<file path="src/rtl/pipe_stage_reg_if.sv">
// pipe_stage_reg_if: one-directional stage link; master drives valid/ctrl/data/pc/rd/rt, slave drives ready
interface pipe_stage_reg_if #(
  parameter int DATA_W = 16,
  parameter int CTRL_W = 12,
  parameter int REG_W  = 4
);
  logic              valid;
  logic              ready;
  logic [CTRL_W-1:0] ctrl;
  logic [DATA_W-1:0] data;
  logic [DATA_W-1:0] pc;
  logic [REG_W-1:0]  rd;
  logic [REG_W-1:0]  rt;
  modport master (output valid, ctrl, data, pc, rd, rt, input ready);
  modport slave  (input valid, ctrl, data, pc, rd, rt, output ready);
endinterface

</file>
<file path="src/rtl/pipe_stage_reg.sv">
// pipe_stage_reg: elastic stage register (clk, rst async active-low, flush, up slave link, dn master link, occupancy) with optional skid entry
module pipe_stage_reg #(
  parameter int DATA_W = 16,
  parameter int CTRL_W = 12,
  parameter int REG_W  = 4,
  parameter int SKID   = 1
) (
  input  logic                  clk,
  input  logic                  rst,
  input  logic                  flush,
  pipe_stage_reg_if.slave       up,
  pipe_stage_reg_if.master      dn,
  output logic [1:0]            occupancy
);
  localparam int PW = CTRL_W + 2*DATA_W + 2*REG_W;
  logic [PW-1:0] m_q, s_q, in_w;
  logic m_v, s_v, rdy, xin, xout, m_load, s_load, m_v_n, s_v_n;
  assign in_w = {up.ctrl, up.data, up.pc, up.rd, up.rt};
  assign up.ready = (SKID != 0) ? rdy : (dn.ready | !m_v);
  assign xin = up.valid & up.ready;
  assign xout = m_v & dn.ready;
  always_comb begin
    m_load = !flush && (!m_v || xout) && (s_v || xin);
    s_load = (SKID != 0) && !flush && xin && m_v && !xout && !s_v;
    m_v_n  = !flush && ((!m_v || xout) ? (s_v || xin) : 1'b1);
    s_v_n  = (SKID != 0) && !flush && (s_v ? !xout : (xin && m_v && !xout));
  end
  always_ff @(posedge clk or negedge rst) begin
    if (!rst) begin
      m_v <= 1'b0;
      s_v <= 1'b0;
      rdy <= 1'b1;
      m_q <= '0;
      s_q <= '0;
    end else begin
      m_v <= m_v_n;
      s_v <= s_v_n;
      rdy <= !s_v_n;
      if (m_load) m_q <= s_v ? s_q : in_w;
      if (s_load) s_q <= in_w;
    end
  end
  assign dn.valid  = m_v;
  assign dn.ctrl   = m_v ? m_q[PW-1 -: CTRL_W] : '0;
  assign dn.data   = m_q[2*REG_W+2*DATA_W-1 -: DATA_W];
  assign dn.pc     = m_q[2*REG_W+DATA_W-1 -: DATA_W];
  assign dn.rd     = m_q[2*REG_W-1 -: REG_W];
  assign dn.rt     = m_q[REG_W-1:0];
  assign occupancy = {1'b0, m_v} + {1'b0, s_v};
endmodule

</file>
<file path="src/flat_wrapper.sv">
// flat-port wrapper written by rule: the top's interface ports become plain ports
module pipe_stage_reg_flat 
#(
  parameter int DATA_W = 16,
  parameter int CTRL_W = 12,
  parameter int REG_W  = 4,
  parameter int SKID   = 1
)
  (clk, rst, flush, occupancy, up_valid, up_ctrl, up_data, up_pc, up_rd, up_rt, up_ready, dn_valid, dn_ctrl, dn_data, dn_pc, dn_rd, dn_rt, dn_ready);
  pipe_stage_reg_if #(.DATA_W(DATA_W), .CTRL_W(CTRL_W), .REG_W(REG_W)) up_i ();
  pipe_stage_reg_if #(.DATA_W(DATA_W), .CTRL_W(CTRL_W), .REG_W(REG_W)) dn_i ();
  input  logic clk;
  input  logic rst;
  input  logic flush;
  output logic [1:0] occupancy;
  input wire logic [$bits(up_i.valid)-1:0] up_valid;
  input wire logic [$bits(up_i.ctrl)-1:0] up_ctrl;
  input wire logic [$bits(up_i.data)-1:0] up_data;
  input wire logic [$bits(up_i.pc)-1:0] up_pc;
  input wire logic [$bits(up_i.rd)-1:0] up_rd;
  input wire logic [$bits(up_i.rt)-1:0] up_rt;
  output wire logic [$bits(up_i.ready)-1:0] up_ready;
  output wire logic [$bits(dn_i.valid)-1:0] dn_valid;
  output wire logic [$bits(dn_i.ctrl)-1:0] dn_ctrl;
  output wire logic [$bits(dn_i.data)-1:0] dn_data;
  output wire logic [$bits(dn_i.pc)-1:0] dn_pc;
  output wire logic [$bits(dn_i.rd)-1:0] dn_rd;
  output wire logic [$bits(dn_i.rt)-1:0] dn_rt;
  input wire logic [$bits(dn_i.ready)-1:0] dn_ready;
  assign up_i.valid = up_valid;
  assign up_i.ctrl = up_ctrl;
  assign up_i.data = up_data;
  assign up_i.pc = up_pc;
  assign up_i.rd = up_rd;
  assign up_i.rt = up_rt;
  assign up_ready = up_i.ready;
  assign dn_valid = dn_i.valid;
  assign dn_ctrl = dn_i.ctrl;
  assign dn_data = dn_i.data;
  assign dn_pc = dn_i.pc;
  assign dn_rd = dn_i.rd;
  assign dn_rt = dn_i.rt;
  assign dn_i.ready = dn_ready;
  pipe_stage_reg #(.DATA_W(DATA_W), .CTRL_W(CTRL_W), .REG_W(REG_W), .SKID(SKID)) u_core (.clk(clk), .rst(rst), .flush(flush), .up(up_i), .dn(dn_i), .occupancy(occupancy));
endmodule
</file>
<file path="config.mk">
export PLATFORM = ihp-sg13g2
export DESIGN_NAME = pipe_stage_reg_flat
export DESIGN_NICKNAME = d
export VERILOG_FILES = /design/src/rtl/pipe_stage_reg_if.sv /design/src/rtl/pipe_stage_reg.sv /design/src/flat_wrapper.sv
export SDC_FILE = /design/constraint.sdc
export NUM_CORES = 1
export LEC_CHECK = 0
export ABC_AREA = 0
export BUFFER_PORTS_ARGS = -buffer_cell sg13g2_buf_2
export CAP_MARGIN = 20
export CORE_ASPECT_RATIO = 0.7
export CORE_MARGIN = 22
export CORE_UTILIZATION = 59
export DETAILED_ROUTE_END_ITERATION = 7
export PLACE_DENSITY = 0.95
export SLEW_MARGIN = 20
export SYNTH_ARGS = -nofsm -noshare
export SYNTH_HDL_FRONTEND = slang
export SYNTH_SLANG_ARGS = --single-unit
</file>
<file path="constraint.sdc">
create_clock -name clk -period 2.3 [get_ports clk]
set_input_delay 0.23 -clock clk [delete_from_list [all_inputs] [get_ports clk]]
set_output_delay 0.23 -clock clk [all_outputs]
set_load 0.03 [all_outputs]
</file>
* Word level (Yosys, flattened, before mapping)
Cells that the tools add are included.
** Storage, ports and cells
- Register bits :: 107
- Input bits :: 57
- Output and inout bits :: 56
** Cells by class
- Add/sub/neg operators :: 1
- Multiplexer cells :: 4
- Bitwise logic cells :: 2
- Reduce and logical (&&, ||, !) cells :: 17
** Operator list (count)
- 2-to-1 mux 52 bit :: 1
- 2-to-1 mux 12 bit :: 1
- logical AND 1 bit :: 10
- zero test 1 bit :: 5
- adder 1 x 1 -> 2 bit :: 1
- AND 1 bit :: 2
- logical OR 1 bit :: 2
- 2-to-1 mux 1 bit :: 2

* Logic depth before layout (Yosys ltp)
Gate-level depths: netlist (run 1).
- Depth after elaboration :: 6
- Gate-level depth with buffers :: 6
- Depth with buffers taken out :: 3

* Worst setup path after synthesis (run 1)
Ideal clock, no wire load.
- Path kind :: reg-to-reg
- Start :: register u_core.m_v, in the netlist u_core.dn.valid
- End :: register u_core.s_q[0]
- Data arrival time :: 0.922 ns
- Setup slack :: 1.260 ns
- Cell stages (with the launch flop) :: 7
- Path buffers :: 3
- Clock period less this slack :: 1.040 ns
- Cells stage by stage :: dfrbpq_1 buf_8 nand2b_2 or4_1 buf_8 buf_16 mux2_1
** On the way
- Cells in the longest elaborated chain, start to end :: 4
- Elaborated cells between the ends (all ways) :: 5
- Classes of those cells :: bitwise (1); reduce/logical (4)
** Ends and longest elaborated chain
- from (decl) :: line pipe_stage_reg.sv:17 : logic m_v, s_v, rdy, xin, xout, m_load, s_load, m_v_n, s_v_n;
- from (signal assigned) :: line pipe_stage_reg.sv:36 : m_v <= m_v_n;
- AND 1 bit :: line pipe_stage_reg.sv:21 : assign xout = m_v & dn.ready;
- zero test 1 bit :: line pipe_stage_reg.sv:24 : s_load = (SKID != 0) && !flush && xin && m_v && !xout && !s_v;
- logical AND 1 bit (*) (2 in series) :: line pipe_stage_reg.sv:24
- to (signal assigned) :: line pipe_stage_reg.sv:40 : if (s_load) s_q <= in_w;
- to (decl) :: line pipe_stage_reg.sv:16 : logic [PW-1:0] m_q, s_q, in_w;
Mark *: on every way between the ends. The rest lies on a longest branch, timed or not.
A chain may end at the register's enable or synchronous reset.

* Final worst setup path (run 1)
- Start :: register u_core.s_v
- End :: register u_core.m_q[9]
** On the way
- Cells in the longest elaborated chain, start to end :: 2
- Elaborated cells between the ends (all ways) :: 3
- Classes of those cells :: mux (1); reduce/logical (2)
** Ends and longest elaborated chain
- from (decl) :: line pipe_stage_reg.sv:17
- from (signal assigned) :: line pipe_stage_reg.sv:37 : s_v <= s_v_n;
- logical OR 1 bit :: line pipe_stage_reg.sv:23 : m_load = !flush && (!m_v || xout) && (s_v || xin);
- logical AND 1 bit :: line pipe_stage_reg.sv:23
- to (signal assigned) :: line pipe_stage_reg.sv:39 : if (m_load) m_q <= s_v ? s_q : in_w;
- to (decl) :: line pipe_stage_reg.sv:16
Several ways; a longest one is shown, not always the timed one.

==> results of run 1 <==
==> cell usage in the layout, fill, tap and decap left out, drive strengths merged <==
master and instances:
buf 171, inv 8, a21oi 1, dfrbpq 107
a221oi 3, nor2 1, mux2 156, or4 1
and2 13, nand2b 2, nand2 1, nor2b 1
xor2 1
==> synthesized netlist by cell type, drive strengths merged <==
cell    count
mux2      156
dfrbpq    107
buf        60
and2       13
a221oi      3
inv         3
nand2b      2
a21oi       1
nand2       1
nor2        1
nor2b       1
or4         1
xor2        1
==> area by class of cell <==
cell class / count / area, um^2
sequential: 107 / 5240
clock inverter: 5 / 27.2
fill: 624 / 4650
clock buffer: 17 / 749
timing repair buffer: 154 / 1330
multi-input combinational: 180 / 3080
inverter: 3 / 16.3
==> worst register-to-register path, stage by stage, from the launching register on <==
cell and delay, ns:
dfrbpq_1 0.27, buf_1 0.24, buf_1 0.21, buf_1 0.25, buf_1 0.22, mux2_1 0.20
mux2_1 0.12
==> how the worst min path moves through the flow <==
stage | cells past startpoint | start | endpoint | slack (ns)
after CTS | 2 | flush | u_core.dn.valid | 0.07
after global routing | 2 | flush | u_core.dn.valid | 0.07
after floorplan | 1 | flush | u_core.dn.valid | 0.28
final | 2 | flush | u_core.dn.valid | 0.09
after detailed placement | 1 | u_core.m_q[8] | u_core.m_q[8] | 0.31
after global placement | 1 | u_core.m_q[41] | u_core.m_q[41] | 0.31
==> flip-flops by register name, indices dropped and copies added (netlist names) <==
register / flops
u_core.s_q: 52
u_core.dn.valid: 1
u_core.s_v: 1
u_core.up.ready: 1
u_core.m_q: 52
==> layer usage <==
layer   vias to the layer above  GRT usage [%]  routed length (um)
Metal3                       27           12.8                7280
Metal2                     1307           18.0                8290
Metal5                        -              0                   0
Metal4                        0          0.127                 115
Metal1                     1502              -                   -
==> report_power, final <==
group / switching (mW) / internal (mW)
clock network: 0.528 / 1.05
logic: 0.430 / 0.466
registers: 0.186 / 3.19
total: 1.14 / 4.70
==> logic make-up (layout without fill, tap and decap cells) <==
| logic type | after synthesis | in the layout |
|---|---|---|
| mux | 156 | 156 |
| buf+inv | 63 | 179 |
| flops | 107 | 107 |
| simple gates | 19 | 19 |
| xor+xnor | 1 | 1 |
| compound gates | 4 | 4 |
==> metrics.md, run 1 <==
| Metric | Value |
|---|---|
| Status | finished with violations |
| Failing checks | max-fanout violations |
| Routed WL | 15700 um |
| Combinational family with the most area after synthesis | multiplexers |
| Initial Util | 60.3% |
| DR pass1 iterations | 4 |
| Post-DP Area | 9660 um^2 |
| Syn Std Cell Area | 9090 um^2 |
| Clock root buffer master | buf_8 |
| Die X | 192 um |
| PD cells | 560 nW/um^2 |
| Clk buf depth | 2 |
| Area Growth Syn to Fin | 14.8% |
| Slew Limit Fails | 0 |
| Reg2reg end | u_core.m_q[9] |
| Xor-xnor portion of the synthesized cell area | 0.160% |
| Synth top area cells | dfrbpq_1 (58%), mux2_1 (31%), buf_1 (3.3%), buf_16 (2.5%), buf_8 (1.8%) |
| Num CTS Buffers | 17 |
| CP Depth | 6 |
| DP HPWL | 12100 um |
| Vert. Die Dim | 148 um |
| Top cell by count, worst path | buf_1 |
| Die ar. | 28400 um^2 |
| Reg2reg start | u_core.s_v |
| Setup Skew | 0.00642 ns |
| DP Cell Count | 444 |
| GP Congestion | 0.532 |
| Final setup viols | 0 |
| Startpoint Class | flop |
| Pin count of the biggest net entering global routing | 17 |
| Share of cells above drive strength 1 | 28.5% |
| Syn nets | 407 |
| CP max stage cell | dfrbpq_1 |
| Critical path launch point | u_core.s_v |
| Top delay family on crit path | buffers and inverters |
| Setup ws final | 0.669 ns |
| Final hold slack | 0.0874 ns |
| Drt via density | 6.09 |
| Tot Pwr | 5.85 mW |
| Max Cap Viol | 0 |
| CP bufs+invs | 4 |
| Routed Antenna Nets | 0 |
| Util after Layout | 69.2% |
| Setup TNS | 0 ns |
| # DRC | 0 |
| Worst skew pair latency | 0.30 ns |
| Synth top area share | 57.6% |
| Max FO, Critical Path | 8 |
| CTS tree | done |
| Post-CTS Hold Buffers | 0 |
| Pre-CTS setup slack | 0.675 ns |
| Max rail drop VDD | 3.95 mV |
| Clock transition at path regs | 0.03 ns |
| CTS Sinks | 107 |
| CP required | 2.48 ns |
| # Post-CTS Setup Buffers | 0 |
| Post-route minimum period | 1.63 ns |
| Core Area | 15100 um^2 |
| H-Tree Depth | 4 |
| Syn Area/Cell | 26.0 um^2 |
| IO Port Bufs | 112 |
| Seq/Total Area, Yosys | 57.6% |
| Wire length per cell | 33.7 um |
| Fin. Hold Viols | 0 |
| Slew of the pin with the lowest slew margin | 0.272 ns |
| Grt ovf | 0 |
| CTS resizes | 0 |
| Layout Cells excl Fill | 466 |
| Compound-Gate Fraction of Synth Area | 0.579% |
| CP endpoint | u_core.m_q[9] |
| First-pass GRT wire length | 23700 um |
| Max-fanout violation count | 1 |
| Total GRT Usage | 7.58% |
| Leakage | 382 nW |
| Synth Register Bits | 107 |
| Mux cell area share after synthesis | 31.1% |
| Io pins | 113 |
| DR iter-0 viols | 133 |
| Crit path DAT | 1.81 ns |
| Vias in the first global route | 3247 |
| Unrepaired setup endpoints after global routing | no |
| Antenna Diode Count | 0 |
| Cell Rows | 27 |
| Min-Delay Path Class | primary input to flop |
| Biggest cell delay along the critical path | 0.27 ns |
| Tap Count | 0 |
| Routed vias | 2836 |
| Post-synth top area cell | dfrbpq_1 |
| Slew margin rel. | 89.1% |
| Synth warn | 1 |
| Critical path type | flop to flop |
| Nets | 520 |
| Initial antenna violation count | 0 |
| Worst-path cell chain | buf_1 > buf_1 > buf_1 > buf_1 > mux2_1 > mux2_1 |
| Final Cycle Share | 70.9% |
| Post-synth cell types | 18 |
| Reg2Reg Setup Slack | 0.67 ns |
| Reg2Reg Depth | 6 |
| Simple-gate portion of the synthesized area | 1.98% |
| Design area | 10400 um^2 |
| Syn Inst Count | 350 |
| Upper clock frequency limit | 0.613 GHz |
| CP endpoint kind | flop |
No activity file was read; power rests on OpenSTA's default activity.
==> run 2, diff against run 1 <==
--- a/config.mk
+++ b/config.mk
@@ -10,9 +10,9 @@
 export CAP_MARGIN = 20
 export CORE_ASPECT_RATIO = 0.7
 export CORE_MARGIN = 22
-export CORE_UTILIZATION = 59
+export CORE_UTILIZATION = 55
 export DETAILED_ROUTE_END_ITERATION = 7
-export PLACE_DENSITY = 0.95
+export PLACE_DENSITY = 0.92
 export SLEW_MARGIN = 20
 export SYNTH_ARGS = -nofsm -noshare
 export SYNTH_HDL_FRONTEND = slang
==> constraint.sdc (replaced) <==
create_clock -name clk -period 1.7 [get_ports clk]
set_input_delay 0.17 -clock clk [delete_from_list [all_inputs] [get_ports clk]]
set_output_delay 0.17 -clock clk [all_outputs]
set_load 0.03 [all_outputs]
==> run 2 against run 1 <==
Compared with the run above: the run still ends with max-fanout violations unresolved; via count up 0.53%; non-clock buffer count up 8; hold slack worse by 0.056 ns; critical path depth down 2; final area increased by 0.80%; critical path type is now flop to output port; largest power group unchanged.
==> metrics.md, run 2 (same netlist as run 1, synthesis figures left out) <==
| Metric | Value |
|---|---|
| Max FO, Critical Path | 8 |
| Grt ovf | 0 |
| Cell Rows | 28 |
| Unrepaired setup endpoints after global routing | no |
| Pin count of the biggest net entering global routing | 17 |
| Sw Share | 19.2% |
| Setup ws final | 0.286 ns |
| Wire length per cell | 32.2 um |
| DP Cell Count | 452 |
| # Post-CTS Setup Buffers | 0 |
| Die X | 198 um |
| CTS tree | done |
| Most common cell after layout, fill and taps aside | mux2_1 |
| Filler cell count | 730 |
| Vias in the first global route | 3269 |
| Area Growth Syn to Fin | 15.7% |
| Layout Cells excl Fill | 474 |
| Slew of the pin with the lowest slew margin | 0.253 ns |
| Antenna Diode Count | 0 |
| Num CTS Buffers | 17 |
| Setup Skew | 0.00459 ns |
| Critical path type | flop to output port |
| Util after Layout | 64.7% |
| Routed Antenna Nets | 0 |
| Biggest cell delay along the critical path | 0.26 ns |
| Tap Count | 0 |
| PD cells | 749 nW/um^2 |
| Total GRT Usage | 6.93% |
| Clk buf depth | 2 |
| DR pass1 iterations | 4 |
| Pint | 6.37 mW |
| Regs by FF count | u_core.m_q (52), u_core.s_q (52) |
| Worst-path cell chain | buf_1 > buf_1 > xor2_1 > buf_2 |
| Post-CTS Hold Buffers | 0 |
| DP HPWL | 12100 um |
| First-pass GRT wire length | 23400 um |
| Vert. Die Dim | 152 um |
| Initial antenna violation count | 0 |
| Crit path DAT | 1.24 ns |
| Top delay family on crit path | buffers and inverters |
| Max-fanout violation count | 1 |
| CP max stage cell | dfrbpq_1 |
| Upper clock frequency limit | 0.707 GHz |
| Setup TNS | 0 ns |
| Io pins | 113 |
| Status | finished with violations |
| Nets | 528 |
| CP required | 1.53 ns |
| Clock transition at path regs | 0.03 ns |
| Drt via density | 6.01 |
| CP endpoint kind | output port |
| Pre-CTS setup slack | 0.356 ns |
| Max rail drop VDD | 4.18 mV |
| DR iter-0 viols | 89 |
| Failing checks | max-fanout violations |
| Core Area | 16300 um^2 |
| IO Port Bufs | 112 |
| Startpoint Class | flop |
| GP Congestion | 0.546 |
| Max Cap Viol | 0 |
| Leakage | 447 nW |
| Die ar. | 30000 um^2 |
| H-Tree Depth | 4 |
| CP bufs+invs | 3 |
| Slew Limit Fails | 0 |
| Slew margin rel. | 89.9% |
| Clock power share | 26.8% |
| Final Cycle Share | 83.2% |
| Min-Delay Path Class | primary input to flop |
| Share of cells above drive strength 1 | 29.1% |
| Commonest cells after routing, fill and taps aside | mux2_1 (156), buf_2 (117), dfrbpq_1 (107) |
| # DRC | 0 |
| Fin. Hold Viols | 0 |
| Sequential Power Share | 57.9% |
| CTS resizes | 0 |
| Routed vias | 2851 |
| Worst skew pair latency | 0.29 ns |
| Initial Util | 55.9% |
| Top cell by count, worst path | buf_1 |
| Routed WL | 15300 um |
| Post-route minimum period | 1.41 ns |
| Clock root buffer master | buf_8 |
| Final setup viols | 0 |
| CTS Sinks | 107 |
| Gate power share | 15.3% |
| Net Switching | 1.51 mW |
==> run 2: changes by cell type in the layout (fill, tap and decap cells not counted) <==
cell   delta
buf_1     +3
buf_4     +3
buf_2     +2
==> run 2: cell type report <==
| cell class | count | area (um^2) | area share, % |
|---|---|---|---|
| Clock buffer | 17 | 749 | 7.12 |
| Inverter | 3 | 16.3 | 0.155 |
| Clock inverter | 5 | 27.2 | 0.259 |
| Sequential cell | 107 | 5240 | 49.8 |
| Timing Repair Buffer | 162 | 1410 | 13.4 |
| Multi-Input combinational cell | 180 | 3080 | 29.2 |
==> run 2: metrics by stage <==
stage / power, mW / instance area, um^2 / hold WS [ns]
3_3_place_gp: 5.76 / 9750 / 0.307
5_1_grt: 8.13 / 10500 / 0.00748
4_1_cts: 7.94 / 10500 / 0.0103
2_1_floorplan: 5.44 / 9090 / 0.223
3_5_place_dp: 5.81 / 9750 / 0.309
6_report: 7.88 / 10500 / 0.0319
==> run 2: routing by layer <==
| layer | part of all wire, % | GRT usage, % | routed length (um) |
|---|---|---|---|
| Metal3 | 48 | 12.0 | 7290 |
| Metal2 | 52 | 16.1 | 7950 |
| Metal5 | 0 | 0 | 0 |
| Metal4 | 0.27 | 0 | 42 |
==> run 2: power by group through the flow <==
stage | Clock, mW | Combinational (mW) | Sequential (mW)
finish | 2.11 | 1.20 | 4.56
global route | 2.23 | 1.29 | 4.61
CTS | 2.15 | 1.23 | 4.57
detailed placement | 0 | 1.22 | 4.59
global placement | 0 | 1.19 | 4.56
floorplan | 0 | 0.953 | 4.49
==> run 2: worst paths after layout <==
kind                                from              end  slack (ns)  depth (start not counted)
max                           u_core.s_v     occupancy[0]        0.29                          4
min                                flush  u_core.up.ready        0.03                          2
max reg2reg                   u_core.s_v    u_core.m_q[4]        0.36                          5
min reg2reg                u_core.m_q[2]    u_core.m_q[2]        0.31                          1
max in group asynchronous            rst   u_core.m_q[46]        1.04                          4
min in group asynchronous            rst   u_core.s_q[35]        0.25                          2
